## config.mk

```make
export PLATFORM = asap7
export DESIGN_NAME = line_steer
export DESIGN_NICKNAME = d
export VERILOG_FILES = /design/src/rtl/line_steer_pkg.sv /design/src/rtl/line_steer_sense_debounce.sv /design/src/rtl/line_steer.sv
export SDC_FILE = /design/constraint.sdc
export NUM_CORES = 1
export LEC_CHECK = 0
export BUFFER_PORTS_ARGS = -buffer_cell BUFx4_ASAP7_75t_R
export CORE_MARGIN = 1.2
export CORE_UTILIZATION = 65
export CORNER = TC
export DETAILED_ROUTE_END_ITERATION = 12
export GPL_TIMING_DRIVEN = 0
export PLACE_DENSITY_LB_ADDON = 0.1
export SETUP_SLACK_MARGIN = 50.0
export SYNTH_ARGS = -nofsm -noshare
export SYNTH_HDL_FRONTEND = slang
export SYNTH_SLANG_ARGS = --single-unit
```

## constraint.sdc

```tcl
# times in ps, capacitances in fF
create_clock -name clk -period 592 [get_ports clk]
set_input_delay 0 -clock clk [delete_from_list [all_inputs] [get_ports clk]]
set_output_delay 0 -clock clk [all_outputs]
set_load 5 [all_outputs]
```

## src/rtl/line_steer_pkg.sv

```systemverilog
// line_steer_pkg: steering codes, classifier types and helpers shared by the
// line-sensor front end. The action/severity codes are the same encoding the
// drive block decodes from dirControl.
package line_steer_pkg;

    // Action field, dirControl[3:2]
    localparam logic [1:0] ACT_PROCEED = 2'b00;
    localparam logic [1:0] ACT_LEFT    = 2'b01;
    localparam logic [1:0] ACT_RIGHT   = 2'b10;
    localparam logic [1:0] ACT_STOP    = 2'b11;

    // Severity field, dirControl[1:0]
    localparam logic [1:0] SEV_NONE = 2'b00;
    localparam logic [1:0] SEV_VEER = 2'b01;
    localparam logic [1:0] SEV_HARD = 2'b10;
    localparam logic [1:0] SEV_STOP = 2'b11;

    localparam logic [3:0] CODE_STOP = {ACT_STOP, SEV_NONE};

    // Travel direction
    localparam logic DIR_FORWARDS = 1'b0;
    localparam logic DIR_REVERSE  = 1'b1;

    typedef enum logic [1:0] {
        CLS_TRACK    = 2'd0,
        CLS_JUNCTION = 2'd1,
        CLS_LOST     = 2'd2,
        CLS_INVALID  = 2'd3
    } cls_kind_e;

    typedef struct packed {
        cls_kind_e  kind;
        logic [1:0] action;
        logic [1:0] severity;
    } cls_t;

    typedef enum logic [1:0] {
        ST_TRACK   = 2'd0,
        ST_LOST    = 2'd1,
        ST_STOPPED = 2'd2
    } state_e;

    // Reverse the sensor order so that "left" always means left of travel.
    function automatic logic [4:0] mirror5(input logic [4:0] v);
        logic [4:0] r;
        for (int i = 0; i < 5; i++) begin
            r[i] = v[4-i];
        end
        return r;
    endfunction

    // Map a debounced pattern ([4] leftmost) to a class and steering code.
    function automatic cls_t classify(input logic [4:0] p);
        cls_t c;
        c.kind     = CLS_TRACK;
        c.action   = ACT_PROCEED;
        c.severity = SEV_NONE;
        case (p)
            5'b00100, 5'b01110: ;
            5'b01100, 5'b01000: begin c.action = ACT_LEFT;  c.severity = SEV_VEER; end
            5'b11000, 5'b10000: begin c.action = ACT_LEFT;  c.severity = SEV_HARD; end
            5'b11100, 5'b11110: begin c.action = ACT_LEFT;  c.severity = SEV_STOP; end
            5'b00110, 5'b00010: begin c.action = ACT_RIGHT; c.severity = SEV_VEER; end
            5'b00011, 5'b00001: begin c.action = ACT_RIGHT; c.severity = SEV_HARD; end
            5'b00111, 5'b01111: begin c.action = ACT_RIGHT; c.severity = SEV_STOP; end
            5'b11111:           c.kind = CLS_JUNCTION;
            5'b00000:           c.kind = CLS_LOST;
            default:            c.kind = CLS_INVALID;
        endcase
        return c;
    endfunction

endpackage

```

## src/rtl/line_steer_sense_debounce.sv

```systemverilog
// sense_debounce: input conditioning for the line sensors.
//   clk, rst      : system clock, synchronous active-high reset
//   lineSense[4:0]: raw sensors, asynchronous to clk
//   direction     : 1 = reverse, mirrors the synchronised pattern
//   tick          : one-clock pulse on the sample divider terminal count
//   lineStable    : pattern accepted after DEBOUNCE_N identical samples
module sense_debounce
    import line_steer_pkg::*;
#(
    parameter int SAMPLE_DIV = 100_000,
    parameter int DEBOUNCE_N = 4
) (
    input  logic       clk,
    input  logic       rst,
    input  logic [4:0] lineSense,
    input  logic       direction,
    output logic       tick,
    output logic [4:0] lineStable
);

    localparam int DIV_W = (SAMPLE_DIV > 1) ? $clog2(SAMPLE_DIV) : 1;
    localparam int CNT_W = $clog2(DEBOUNCE_N + 1);
    localparam logic [DIV_W-1:0] DIV_LAST = DIV_W'(SAMPLE_DIV - 1);
    localparam logic [CNT_W-1:0] CNT_MAX  = CNT_W'(DEBOUNCE_N);

    logic [4:0]       sync1_q, sync1_d;
    logic [4:0]       sync2_q, sync2_d;
    logic [DIV_W-1:0] div_q, div_d;
    logic [4:0]       cand_q, cand_d;
    logic [CNT_W-1:0] cnt_q, cnt_d;
    logic [4:0]       stable_q, stable_d;
    logic [4:0]       sample;

    always_comb begin
        sync1_d  = lineSense;
        sync2_d  = sync1_q;
        // Mirroring sits after the synchroniser so a direction change is
        // seen as an ordinary pattern change and re-debounced.
        sample   = (direction == DIR_REVERSE) ? mirror5(sync2_q) : sync2_q;
        tick     = (div_q == DIV_LAST);
        div_d    = tick ? '0 : div_q + 1'b1;
        cand_d   = cand_q;
        cnt_d    = cnt_q;
        stable_d = stable_q;
        if (tick) begin
            if (sample != cand_q) begin
                cand_d = sample;
                cnt_d  = CNT_W'(1);
            end else if (cnt_q != CNT_MAX) begin
                cnt_d = cnt_q + 1'b1;
            end
            if (cnt_d == CNT_MAX) begin
                stable_d = cand_d;
            end
        end
    end

    always_ff @(posedge clk) begin
        if (rst) begin
            sync1_q  <= '0;
            sync2_q  <= '0;
            div_q    <= '0;
            cand_q   <= '0;
            cnt_q    <= '0;
            stable_q <= '0;
        end else begin
            sync1_q  <= sync1_d;
            sync2_q  <= sync2_d;
            div_q    <= div_d;
            cand_q   <= cand_d;
            cnt_q    <= cnt_d;
            stable_q <= stable_d;
        end
    end

    assign lineStable = stable_q;

endmodule

```

## src/rtl/line_steer.sv

```systemverilog
// line_steer: line-sensor steering front end feeding the drive block.
//   clk, rst        : system clock, synchronous active-high reset
//   lineSense[4:0]  : raw IR sensors, [4] leftmost, 1 = line seen
//   direction       : 0 forwards, 1 reverse (mirrors sensor order)
//   dirControl[3:0] : {action, severity} steering code
//   junction        : one-clock pulse when a junction stops the vehicle
//   lostLine        : high while stopped after a lost-line timeout
//   lineStable[4:0] : debounced pattern, for LEDs
module line_steer
    import line_steer_pkg::*;
#(
    parameter int SAMPLE_DIV   = 100_000,
    parameter int DEBOUNCE_N   = 4,
    parameter int LOST_TIMEOUT = 200
) (
    input  logic       clk,
    input  logic       rst,
    input  logic [4:0] lineSense,
    input  logic       direction,
    output logic [3:0] dirControl,
    output logic       junction,
    output logic       lostLine,
    output logic [4:0] lineStable
);

    localparam int LC_W = $clog2(LOST_TIMEOUT + 1);
    localparam logic [LC_W-1:0] LOST_MAX = LC_W'(LOST_TIMEOUT);

    logic       tick;
    logic [4:0] stable;
    cls_t       cls;
    logic [3:0] track_code;

    state_e          state_q, state_d;
    logic [3:0]      dir_q, dir_d;
    logic            junction_q, junction_d;
    logic            lost_line_q, lost_line_d;
    logic [1:0]      last_side_q, last_side_d;
    logic [LC_W-1:0] lost_cnt_q, lost_cnt_d;

    sense_debounce #(
        .SAMPLE_DIV (SAMPLE_DIV),
        .DEBOUNCE_N (DEBOUNCE_N)
    ) u_sense (
        .clk        (clk),
        .rst        (rst),
        .lineSense  (lineSense),
        .direction  (direction),
        .tick       (tick),
        .lineStable (stable)
    );

    always_comb begin
        cls         = classify(stable);
        track_code  = {cls.action, cls.severity};
        state_d     = state_q;
        dir_d       = dir_q;
        junction_d  = 1'b0;
        lost_line_d = lost_line_q;
        last_side_d = last_side_q;
        lost_cnt_d  = lost_cnt_q;

        // A tracking class always reports its code; only a real turn
        // remembers the side we last saw the line on.
        if (cls.kind == CLS_TRACK && cls.action != ACT_PROCEED) begin
            last_side_d = cls.action;
        end

        unique case (state_q)
            ST_TRACK: begin
                case (cls.kind)
                    CLS_TRACK: dir_d = track_code;
                    CLS_JUNCTION: begin
                        state_d    = ST_STOPPED;
                        dir_d      = CODE_STOP;
                        junction_d = 1'b1;
                    end
                    CLS_LOST: begin
                        state_d    = ST_LOST;
                        lost_cnt_d = '0;
                        dir_d      = {last_side_q, SEV_HARD};
                    end
                    default: ;  // invalid: hold previous output
                endcase
            end
            ST_LOST: begin
                case (cls.kind)
                    CLS_TRACK: begin
                        state_d = ST_TRACK;
                        dir_d   = track_code;
                    end
                    CLS_JUNCTION: begin
                        state_d    = ST_STOPPED;
                        dir_d      = CODE_STOP;
                        junction_d = 1'b1;
                    end
                    CLS_LOST: begin
                        dir_d = {last_side_q, SEV_HARD};
                        if (tick) begin
                            if (lost_cnt_q != LOST_MAX) begin
                                lost_cnt_d = lost_cnt_q + 1'b1;
                            end
                            if (lost_cnt_d == LOST_MAX) begin
                                state_d     = ST_STOPPED;
                                dir_d       = CODE_STOP;
                                lost_line_d = 1'b1;
                            end
                        end
                    end
                    default: ;  // invalid: keep searching, timer paused
                endcase
            end
            ST_STOPPED: begin
                dir_d = CODE_STOP;
                if (cls.kind == CLS_TRACK) begin
                    state_d     = ST_TRACK;
                    dir_d       = track_code;
                    lost_line_d = 1'b0;
                end
            end
            default: begin
                state_d = ST_STOPPED;
                dir_d   = CODE_STOP;
            end
        endcase
    end

    always_ff @(posedge clk) begin
        if (rst) begin
            state_q     <= ST_STOPPED;
            dir_q       <= CODE_STOP;
            junction_q  <= 1'b0;
            lost_line_q <= 1'b0;
            last_side_q <= ACT_LEFT;
            lost_cnt_q  <= '0;
        end else begin
            state_q     <= state_d;
            dir_q       <= dir_d;
            junction_q  <= junction_d;
            lost_line_q <= lost_line_d;
            last_side_q <= last_side_d;
            lost_cnt_q  <= lost_cnt_d;
        end
    end

    assign dirControl = dir_q;
    assign junction   = junction_q;
    assign lostLine   = lost_line_q;
    assign lineStable = stable;

endmodule

```

==> flow_summary_export.csv, run 1 <==
group,metric,value,unit
status,status,"finished clean",
grt,grt_usage,0.0851,
pwr,vdd_drop_max,0.00148,V
floorplan,rows,29,
synthesis,syn-cell-area,43.3,um2
detailed_routing,dr_wl_m3,382,um
timing,setup_viol,0,
synthesis,synth-seq-cells,58,
floorplan,dieArea,112,um2
clock_network,post_cts_resized,0,
detailed_routing,route.vias.total,3047,
placement,port_buffers,17,
synthesis,avgSynthCellArea,0.128,um2
detailed_routing,totalWireLength,727,um
setup_path,cp-end-kind,"flop",
clock_network,cts_buffers,9,
setup_path,crit_arrival,440,ps
timing,skew,5.92,ps
detailed_routing,drc,0,
timing,finalHoldViolations,0,
setup_path,critPathKind,"reg -> reg",
detailed_routing,drtIter0Drc,78,
setup_path,cp-start-kind,"flop",
layout,multiInputGateArea,23.4,um2
clock_network,clk_latency,62,ps
placement,place_congestion,0.556,
job,drv_cap,0,
floorplan,die_h,10.6,um
timing,max_freq,2550,MHz
floorplan,initial_utilization,0.683,
layout,nFillCells,309,
pwr,power.leakage,0.0487,uW
clock_network,cts_tree,"built",
layout,final-seq-area,16.9,um2
synthesis,syn_inst,338,
clock_network,htreeDepth,3,
clock_network,postCtsHoldBufs,17,
timing,fin_crit,392,ps
clock_network,root_buffer,"BUFx2",
layout,drive_above_1_share,0.380,
timing,tns,0,ps
clock_network,clkTransAtPathRegs,33,ps
synthesis,synthDistinctLibCells,32,
grt,grt_max_degree,11,
synthesis,synth.most_common_cell,"DFFHQNx1",
synthesis,syn_nets,346,
timing,worst_slew_pin_slew,60.5,ps
synthesis,synthTopCellsByArea,"DFFHQNx1 39%, AND2x2 5.9%, AND3x1 5.1%, NAND2x1 4.0%, INVx1 3.9%",
clock_network,clockBufferDepth,2,
synthesis,synth_top_cell_by_area,"DFFHQNx1",
timing,slew_headroom,0.811,
hold_path,min_path_type,"in -> reg",
setup_path,crit_fanout,8,
floorplan,coreArea,63.4,um2
layout,fin_nets,392,
synthesis,yosysWarnings,1,
synthesis,async_reset_ff_frac,0,
timing,whs,3.89,ps
detailed_routing,wl_per_cell,1.63,um
grt,grt_pass1_vias,2905,
timing,rsz0062_at_grt,"no",
grt,grt_overflow,0,
pwr,cellPowerDensity,4280,nW/um2
placement,dp_hpwl,515,um
detailed_routing,first_pass_iters,4,
floorplan,dieWidth,10.6,um
timing,drv_slew,0,
synthesis,synth_flop_cell,"DFFHQNx1",
layout,syn_to_final_growth,14.5,%
clock_network,clock_sinks,58,
detailed_routing,viasPerCell,6.82,
synthesis,synth-seq-area-share,0.391,
synthesis,synth_top_cell_area_share,0.391,
timing,min_period_over_period,0.661,
setup_path,cp_data_required_time,641,ps
floorplan,top_level_ports,19,
clock_network,postCtsSetupBuffers,0,
grt,grt_pass1_wl,1240,um
layout,diodes,0,
detailed_routing,wl_m4,44,um
detailed_routing,m2_length,281,um
detailed_routing,ant_nets,0,
synthesis,synthTopCellsByCount,"58 x DFFHQNx1, 39 x INVx1, 29 x AND2x2",
placed cells by master, fill, tap and decap left out, types with 9 or more instances in the layout:
cell      count
DFFHQNx1     58
BUFx2        43
INVx1        39
AND2x2       29
AND3x1       25
NAND2x1      20
AO21x1       19
BUFx4        17
NOR2x1       16
OR3x1        12
OA211x2      12
OR2x2        12
AND4x1        9
OAI21x1       9
OA21x2        9
registers in the layout, indices dropped and copies added (netlist names):
signal	count
lost_cnt_q	8
dirControl	4
u_sense.sync1_q	5
junction	1
state_q	2
u_sense.lineStable	5
u_sense.sync2_q	5
u_sense.div_q	17
last_side_q	2
u_sense.cnt_q	3
lostLine	1
u_sense.cand_q	5
cell families (layout without fill, tap and decap cells):
kind of cell    Yosys count  in the layout  share of synthesized area
simple gates            140            140                      0.299
compound gates           72             72                      0.197
flops                    58             58                      0.391
buf+inv                  56            107                     0.0687
xor+xnor                 12             12                     0.0444
layout make-up:
cell class	count	share of cell area
multi-input combinational	224	0.472
clock inverter	3	0.00441
timing repair buffer	35	0.0614
inverter	39	0.0344
tap	58	0.0341
buffer	17	0.0256
clock buffer	13	0.0270
sequential	58	0.341
per-layer routing:
metal,vias up,track usage,part of all wire
M1,1261,-,-
M2,1632,0.179,0.39
M3,133,0.181,0.53
M4,21,0.0207,0.061
M5,0,0.0294,0.025
M6,0,0,0
M7,-,0,0
worst max-delay path, cell delays in order (launching register included):
cell and delay, ps:
DFFHQNx1 72, OR5x1 46, BUFx3 27, OR5x1 48
BUFx3 26, OR4x1 55, OR4x1 48, XOR2x2 37
AND2x4 18
final timing paths:
kind	startpoint	to	slack, ps	cells past startpoint
min reg2reg	u_sense.sync1_q[1]	u_sense.sync2_q[1]	49	1
min	direction	u_sense.lineStable[0]	4	4
max	u_sense.div_q[0]	u_sense.div_q[16]	200	8
max reg2reg	u_sense.div_q[0]	u_sense.div_q[16]	200	8
per-stage QoR:
step / utilization / instances / total power, uW / instance area [um2] / setup WS, ps
final: 0.782 / 447 / 212 / 49.6 / 200
after global routing: 0.782 / 447 / 217 / 49.6 / 191
after CTS: 0.781 / 446 / 212 / 49.5 / 203
after detailed placement: 0.737 / 413 / 132 / 46.7 / 208
after global placement: 0.737 / 413 / 132 / 46.7 / 210
after floorplan: - / 338 / 130 / 43.3 / 222
where the power goes:
part           internal [uW]  switching [uW]  leakage [uW]  total, uW
Combinational           6.09            5.33        0.0342       11.5
Clock                   39.9            43.3       0.00183       83.2
Sequential               116            1.19        0.0127        117
No activity file was read; power rests on OpenSTA's default activity.
==> inputs of run 2 (changes only) <==
--- a/config.mk
+++ b/config.mk
@@ -7,7 +7,7 @@
 export LEC_CHECK = 0
 export BUFFER_PORTS_ARGS = -buffer_cell BUFx4_ASAP7_75t_R
 export CORE_MARGIN = 1.2
-export CORE_UTILIZATION = 65
+export CORE_UTILIZATION = 55
 export CORNER = TC
 export DETAILED_ROUTE_END_ITERATION = 12
 export GPL_TIMING_DRIVEN = 0
==> constraint.sdc (replaced) <==
# times in ps, capacitances in fF
create_clock -name clk -period 360 [get_ports clk]
set_input_delay 0 -clock clk [delete_from_list [all_inputs] [get_ports clk]]
set_output_delay 0 -clock clk [all_outputs]
set_load 5 [all_outputs]
==> run 2 against run 1 <==
Hold slack improved by 5.5 ps; combinational power up 81%; register-to-register slack worse by 180 ps; critical endpoint is now u_sense.div_q[15].
==> flow_summary_export.csv, run 2 (synthesized netlist as in run 1, its figures left out) <==
group,metric,value,unit
hold_path,min_path_type,"in -> reg",
clock_network,clockBufferDepth,2,
detailed_routing,wl_per_cell,1.56,um
setup_path,critPathKind,"reg -> reg",
timing,fin_crit,344,ps
setup_path,r2r_setup_slack,16,ps
setup_path,worstRegToRegCells,9,
detailed_routing,viasPerCell,6.59,
layout,final_cell_mix,"58 x DFFHQNx1, 40 x BUFx2, 38 x INVx1",
setup_path,cp_data_required_time,409,ps
floorplan,rows,32,
grt,grt_overflow,0,
timing,slew_headroom,0.812,
layout,syn_to_final_growth,20.2,%
setup_path,cp_slowest_stage_delay,59,ps
placement,place_ws,-19.8,ps
timing,min_period_over_period,0.956,
job,drv_cap,0,
layout,drive_above_1_share,0.413,
placement,dp_hpwl,505,um
floorplan,initial_utilization,0.569,
layout,nFillCells,388,
placement,port_buffers,17,
floorplan,dieArea,127,um2
floorplan,coreArea,76.0,um2
clock_network,clk_latency,62,ps
timing,finalHoldViolations,0,
grt,grt_max_degree,12,
grt,grt_usage,0.0747,
detailed_routing,totalWireLength,731,um
detailed_routing,ant_nets,0,
hold_path,worstHoldStart,"lineSense[1]",
detailed_routing,route.vias.total,3086,
setup_path,cp_slowest_cell,"DFFHQNx1",
setup_path,crit_arrival,394,ps
timing,setup_viol,0,
floorplan,top_level_ports,19,
grt,grt_pass1_vias,2902,
layout,fin_nets,407,
floorplan,die_h,11.3,um
setup_path,crit_fanout,4,
setup_path,r2r_start,"u_sense.div_q[4]",
layout,fin_util,0.685,
clock_network,clock_sinks,58,
timing,skew,6.20,ps
pwr,vdd_drop_max,0.00270,V
hold_path,whs_endpoint,"u_sense.sync1_q[1]",
grt,grt_pass1_wl,1240,um
pwr,power.leakage,0.0535,uW
detailed_routing,drtIter0Drc,55,
layout,largest_register,"u_sense.div_q",
detailed_routing,drc,0,
pwr,cellPowerDensity,7650,nW/um2
clock_network,cts_buffers,9,
layout,layout_commonest_cell,"DFFHQNx1",
clock_network,clkTransAtPathRegs,35,ps
setup_path,cp-start-kind,"flop",
setup_path,crit_top_cell,"BUFx3",
status,status,"finished clean",
layout,largest_reg_flops,17,
timing,drv_slew,0,
setup_path,crit_family,"simple AND/OR/NAND/NOR gates",
timing,worst_slew_pin_slew,60.1,ps
layout,diodes,0,
setup_path,cp-end-kind,"flop",
timing,rsz0062_at_grt,"yes",
detailed_routing,first_pass_iters,2,
placement,place_congestion,0.546,
setup_path,cp.buffers_inverters,3,
timing,max_freq,2900,MHz
clock_network,root_buffer,"BUFx2",
setup_path,r2r-end,"u_sense.div_q[15]",
floorplan,dieWidth,11.3,um
hold_path,hold-path-cell-count,5,
clock_network,cts_tree,"built",
pwr,design_power_total,399,uW
timing,fin_ws,15.7,ps
setup_path,path_cells,"OR5x1 -> BUFx3 -> OR5x1 -> BUFx3 -> OR4x1 -> BUFx3 -> OR3x1 -> NAND2x1 -> AND3x1",
layout,reg.largest.list,"u_sense.div_q: 17 flops, lost_cnt_q: 8 flops",
setup_path,startpoint,"u_sense.div_q[4]",
clock_network,htreeDepth,3,
[run 2: changes by cell type in the layout (fill, tap and decap cells not counted), sizes merged]
cell / previous run / this run
BUF: 65 / 80
[run 2: worst max-delay path by stage]
stage | to | slack, ps | depth (start not counted)
6_report | u_sense.div_q[15] | 16 | 9
5_1_grt | u_sense.div_q[15] | 5 | 9
3_3_place_gp | u_sense.div_q[16] | -16 | 8
2_1_floorplan | u_sense.div_q[16] | -3 | 8
4_1_cts | u_sense.div_q[16] | 14 | 8
3_5_place_dp | u_sense.div_q[16] | -20 | 8
[run 2: area by class of cell]
type                    instances  area (um2)  area share
flip-flops and latches         58        16.9       0.325
clock buffers                  13        1.94      0.0372
inverters                      39        1.72      0.0330
repair buffers                 50        4.40      0.0846
clock inverters                 3       0.248     0.00476
well taps                      64        1.87      0.0358
multi-input cells             224        23.6       0.453
plain buffers                  17        1.37      0.0263
[run 2: power breakdown]
| part | switching [uW] | total (uW) | internal, uW |
|---|---|---|---|
| registers | 1.32 | 192 | 191 |
| clock network | 78.3 | 185 | 107 |
| logic | 9.55 | 20.8 | 11.2 |
| total | 89.2 | 399 | 309 |
[run 2: repair_timing]
item / CTS / global route
endpoints found under the setup margin: 19 / 20
pin swaps: 2 / 7
hold buffers: 18 / 1
gates resized for setup: 5 / 6
endpoints found under the hold margin: 21 / 1
setup buffers: 9 / 5
[run 2: routing by layer]
metal  vias up  GRT usage  routed length (um)
M4          18     0.0218                  55
M2        1650      0.169                 297
M1        1291          -                   -
M6           0          0                   0
M7           -          0                   0
M5           0     0.0226                  17
M3         127      0.149                 360
[run 2: worst reg2reg max path, stage delays in order (launching register included)]
cell and delay (ps):
DFFHQNx1 59, OR5x1 49, BUFx3 21, OR5x1 38, BUFx3 21, OR4x1 47, BUFx3 25, OR3x1 34
NAND2x1 14, AND3x1 26
[run 2: metrics by stage]
step	instance area [um2]	hold WS [ps]	cells	TNS [ps]
finish	52.1	9.43	468	0
global route	52.1	2.90	468	0
CTS	51.4	0.215	462	0
floorplan	43.3	6.05	338	-3.34
detailed placement	46.9	30.7	419	-23.2
global placement	46.9	30.5	419	-16.4
==> inputs of run 3 (changes only) <==
--- a/config.mk
+++ b/config.mk
@@ -6,12 +6,14 @@
 export NUM_CORES = 1
 export LEC_CHECK = 0
 export BUFFER_PORTS_ARGS = -buffer_cell BUFx4_ASAP7_75t_R
+export CORE_ASPECT_RATIO = 1.5
 export CORE_MARGIN = 1.2
 export CORE_UTILIZATION = 55
 export CORNER = TC
 export DETAILED_ROUTE_END_ITERATION = 12
 export GPL_TIMING_DRIVEN = 0
 export PLACE_DENSITY_LB_ADDON = 0.1
+export RECOVER_POWER = 100
 export SETUP_SLACK_MARGIN = 50.0
 export SYNTH_ARGS = -nofsm -noshare
 export SYNTH_HDL_FRONTEND = slang
==> run 3 against run 2 <==
Maximum frequency is 0.19% higher; critical path depth stayed put; sequential power hardly changed; global-route usage is 0.44 points higher; sequential share of layout area is 0.24 points higher; via count hardly changed; cell area is 0.73% lower; non-clock buffer count is 1 lower; clock power is 15% lower; combinational power is 3% higher; die area is 0.67% higher; clock-buffer cell count is 1 higher; critical path type unchanged; largest cell class unchanged.
==> flow_summary_export.csv, run 3 (synthesized netlist as in run 1, its figures left out) <==
group,metric,value,unit
layout,multiInputGateArea,23.4,um2
setup_path,r2r_setup_slack,16,ps
detailed_routing,viasPerCell,6.41,
floorplan,die_h,13.3,um
layout,diodes,0,
floorplan,rows,39,
layout,final-seq-area,16.9,um2
timing,slew_headroom,0.804,
grt,grt_pass1_vias,2991,
layout,layout_commonest_cell,"DFFHQNx1",
timing,fin_crit,344,ps
floorplan,dieWidth,9.64,um
pwr,power.leakage,0.0516,uW
floorplan,dieArea,128,um2
grt,grt_overflow,0,
setup_path,cp-endpoint,"u_sense.div_q[15]",
layout,largest_register,"u_sense.div_q",
detailed_routing,totalWireLength,778,um
timing,drv_slew,0,
setup_path,crit_arrival,394,ps
grt,grt_most_used_layer,"M3",
placement,place_congestion,0.549,
layout,drive_above_1_share,0.402,
detailed_routing,drtIter0Drc,41,
placement,port_buffers,17,
setup_path,critPathKind,"reg -> reg",
setup_path,cp-end-kind,"flop",
layout,fin_nets,406,
floorplan,top_level_ports,19,
clock_network,cts_tree,"built",
clock_network,clk_latency,63,ps
detailed_routing,wl_per_cell,1.62,um
grt,use_m3,0.178,
clock_network,root_buffer,"BUFx2",
setup_path,r2r-end,"u_sense.div_q[15]",
clock_network,clockBufferDepth,2,
layout,stdcell_count,481,
grt,grt_pass1_wl,1300,um
setup_path,cp-start-kind,"flop",
setup_path,path_cells,"OR5x1 -> BUFx6f -> OR5x1 -> BUFx2 -> OR4x1 -> BUFx2 -> OR3x1 -> NAND2x1 -> AND3x1",
placement,dpl-instance-area,47.3,um2
timing,skew,5.61,ps
detailed_routing,first_pass_iters,3,
grt,grt_max_degree,11,
floorplan,initial_utilization,0.573,
setup_path,startpoint,"u_sense.div_q[1]",
detailed_routing,drc,0,
layout,fin_area,51.7,um2
pwr,cellPowerDensity,7180,nW/um2
placement,dp_hpwl,548,um
grt,grtUsagem2,0.150,
timing,finalHoldViolations,0,
setup_path,r2r_start,"u_sense.div_q[1]",
pwr,design_power_total,371,uW
setup_path,worstRegToRegCells,9,
clock_network,cts_buffers,9,
floorplan,coreArea,75.6,um2
clock_network,clock_sinks,58,
placement,dp.cells,433,
clock_network,htreeDepth,3,
setup_path,cp_data_required_time,411,ps
grt,grt_usage,0.0791,
timing,rsz0062_at_grt,"yes",
grt,use_m4,0.0279,
status,status,"finished clean",
timing,min_period_over_period,0.955,
detailed_routing,route.vias.total,3084,
setup_path,cp_slowest_cell,"DFFHQNx1",
layout,syn_to_final_growth,19.4,%
detailed_routing,ant_nets,0,
hold_path,min_path_type,"in -> reg",
clock_network,clkTransAtPathRegs,32,ps
job,drv_cap,0,
timing,max_freq,2910,MHz
layout,reg.largest.list,"u_sense.div_q: 17 flops, lost_cnt_q: 8 flops",
layout,largest_reg_flops,17,
pwr,vdd_drop_max,0.00229,V
timing,worst_slew_pin_slew,62.8,ps
setup_path,crit_fanout,3,
layout,final_cell_mix,"58 x DFFHQNx1, 51 x BUFx2, 39 x INVx1",
setup_path,cp_slowest_stage_delay,59,ps
layout,nFillCells,416,
timing,setup_viol,0,
-- run 3: what timing repair did --
action	CTS	global route
gates resized for setup	8	7
pin swaps	3	2
endpoints found under the setup margin	23	19
setup buffers	10	3
endpoints found under the hold margin	21	8
hold buffers	17	2
-- run 3: how the worst min path moves through the flow --
stage,start,end,slack [ps],cells after the start
final,lineSense[1],u_sense.sync1_q[1],10,5
after floorplan,lineSense[0],u_sense.sync1_q[0],6,1
after global routing,lineSense[2],u_sense.sync1_q[2],4,5
after CTS,rst,u_sense.sync2_q[2],0.6,4
after global placement,lineSense[0],u_sense.sync1_q[0],30,2
after detailed placement,lineSense[1],u_sense.sync1_q[1],31,2
-- run 3: final cells by class --
cell class | count | share of cell area
flip-flops and latches | 58 | 0.327
multi-input cells | 224 | 0.453
clock buffers | 14 | 0.0327
repair buffers | 49 | 0.0818
well taps | 78 | 0.0440
inverters | 39 | 0.0330
clock inverters | 2 | 0.00282
plain buffers | 17 | 0.0254
-- run 3: metal layers --
layer  share of wire  routed length, um
M2              0.36                278
M3              0.56                436
M4             0.051                 40
M5             0.027                 21
M6                 0                  0
M7                 0                  0
-- run 3: worst max-delay path, delay by kind of cell, from the launching register on --
family	cells	cell delay, ps
flops	1	59
simple gates	6	203
buf+inv	3	69
-- run 3: power by group --
| part | switching [uW] | leakage [uW] | total, uW | internal, uW |
|---|---|---|---|---|
| combinational | 9.83 | 0.0366 | 21.5 | 11.6 |
| sequential | 1.32 | 0.0127 | 193 | 191 |
| clock | 71.7 | 0.00230 | 157 | 85.4 |
| total | 82.8 | 0.0516 | 371 | 288 |
-- run 3: stage by stage --
step | util | setup WS, ps | hold WS [ps] | setup TNS [ps]
floorplan | - | -3.34 | 6.05 | -3.34
global placement | 0.626 | -17.1 | 30.5 | -18.3
detailed placement | 0.626 | -18.2 | 30.6 | -19.2
CTS | 0.682 | 23.1 | 0.568 | 0
global route | 0.683 | 7.95 | 3.92 | 0
finish | 0.683 | 16.4 | 9.96 | 0
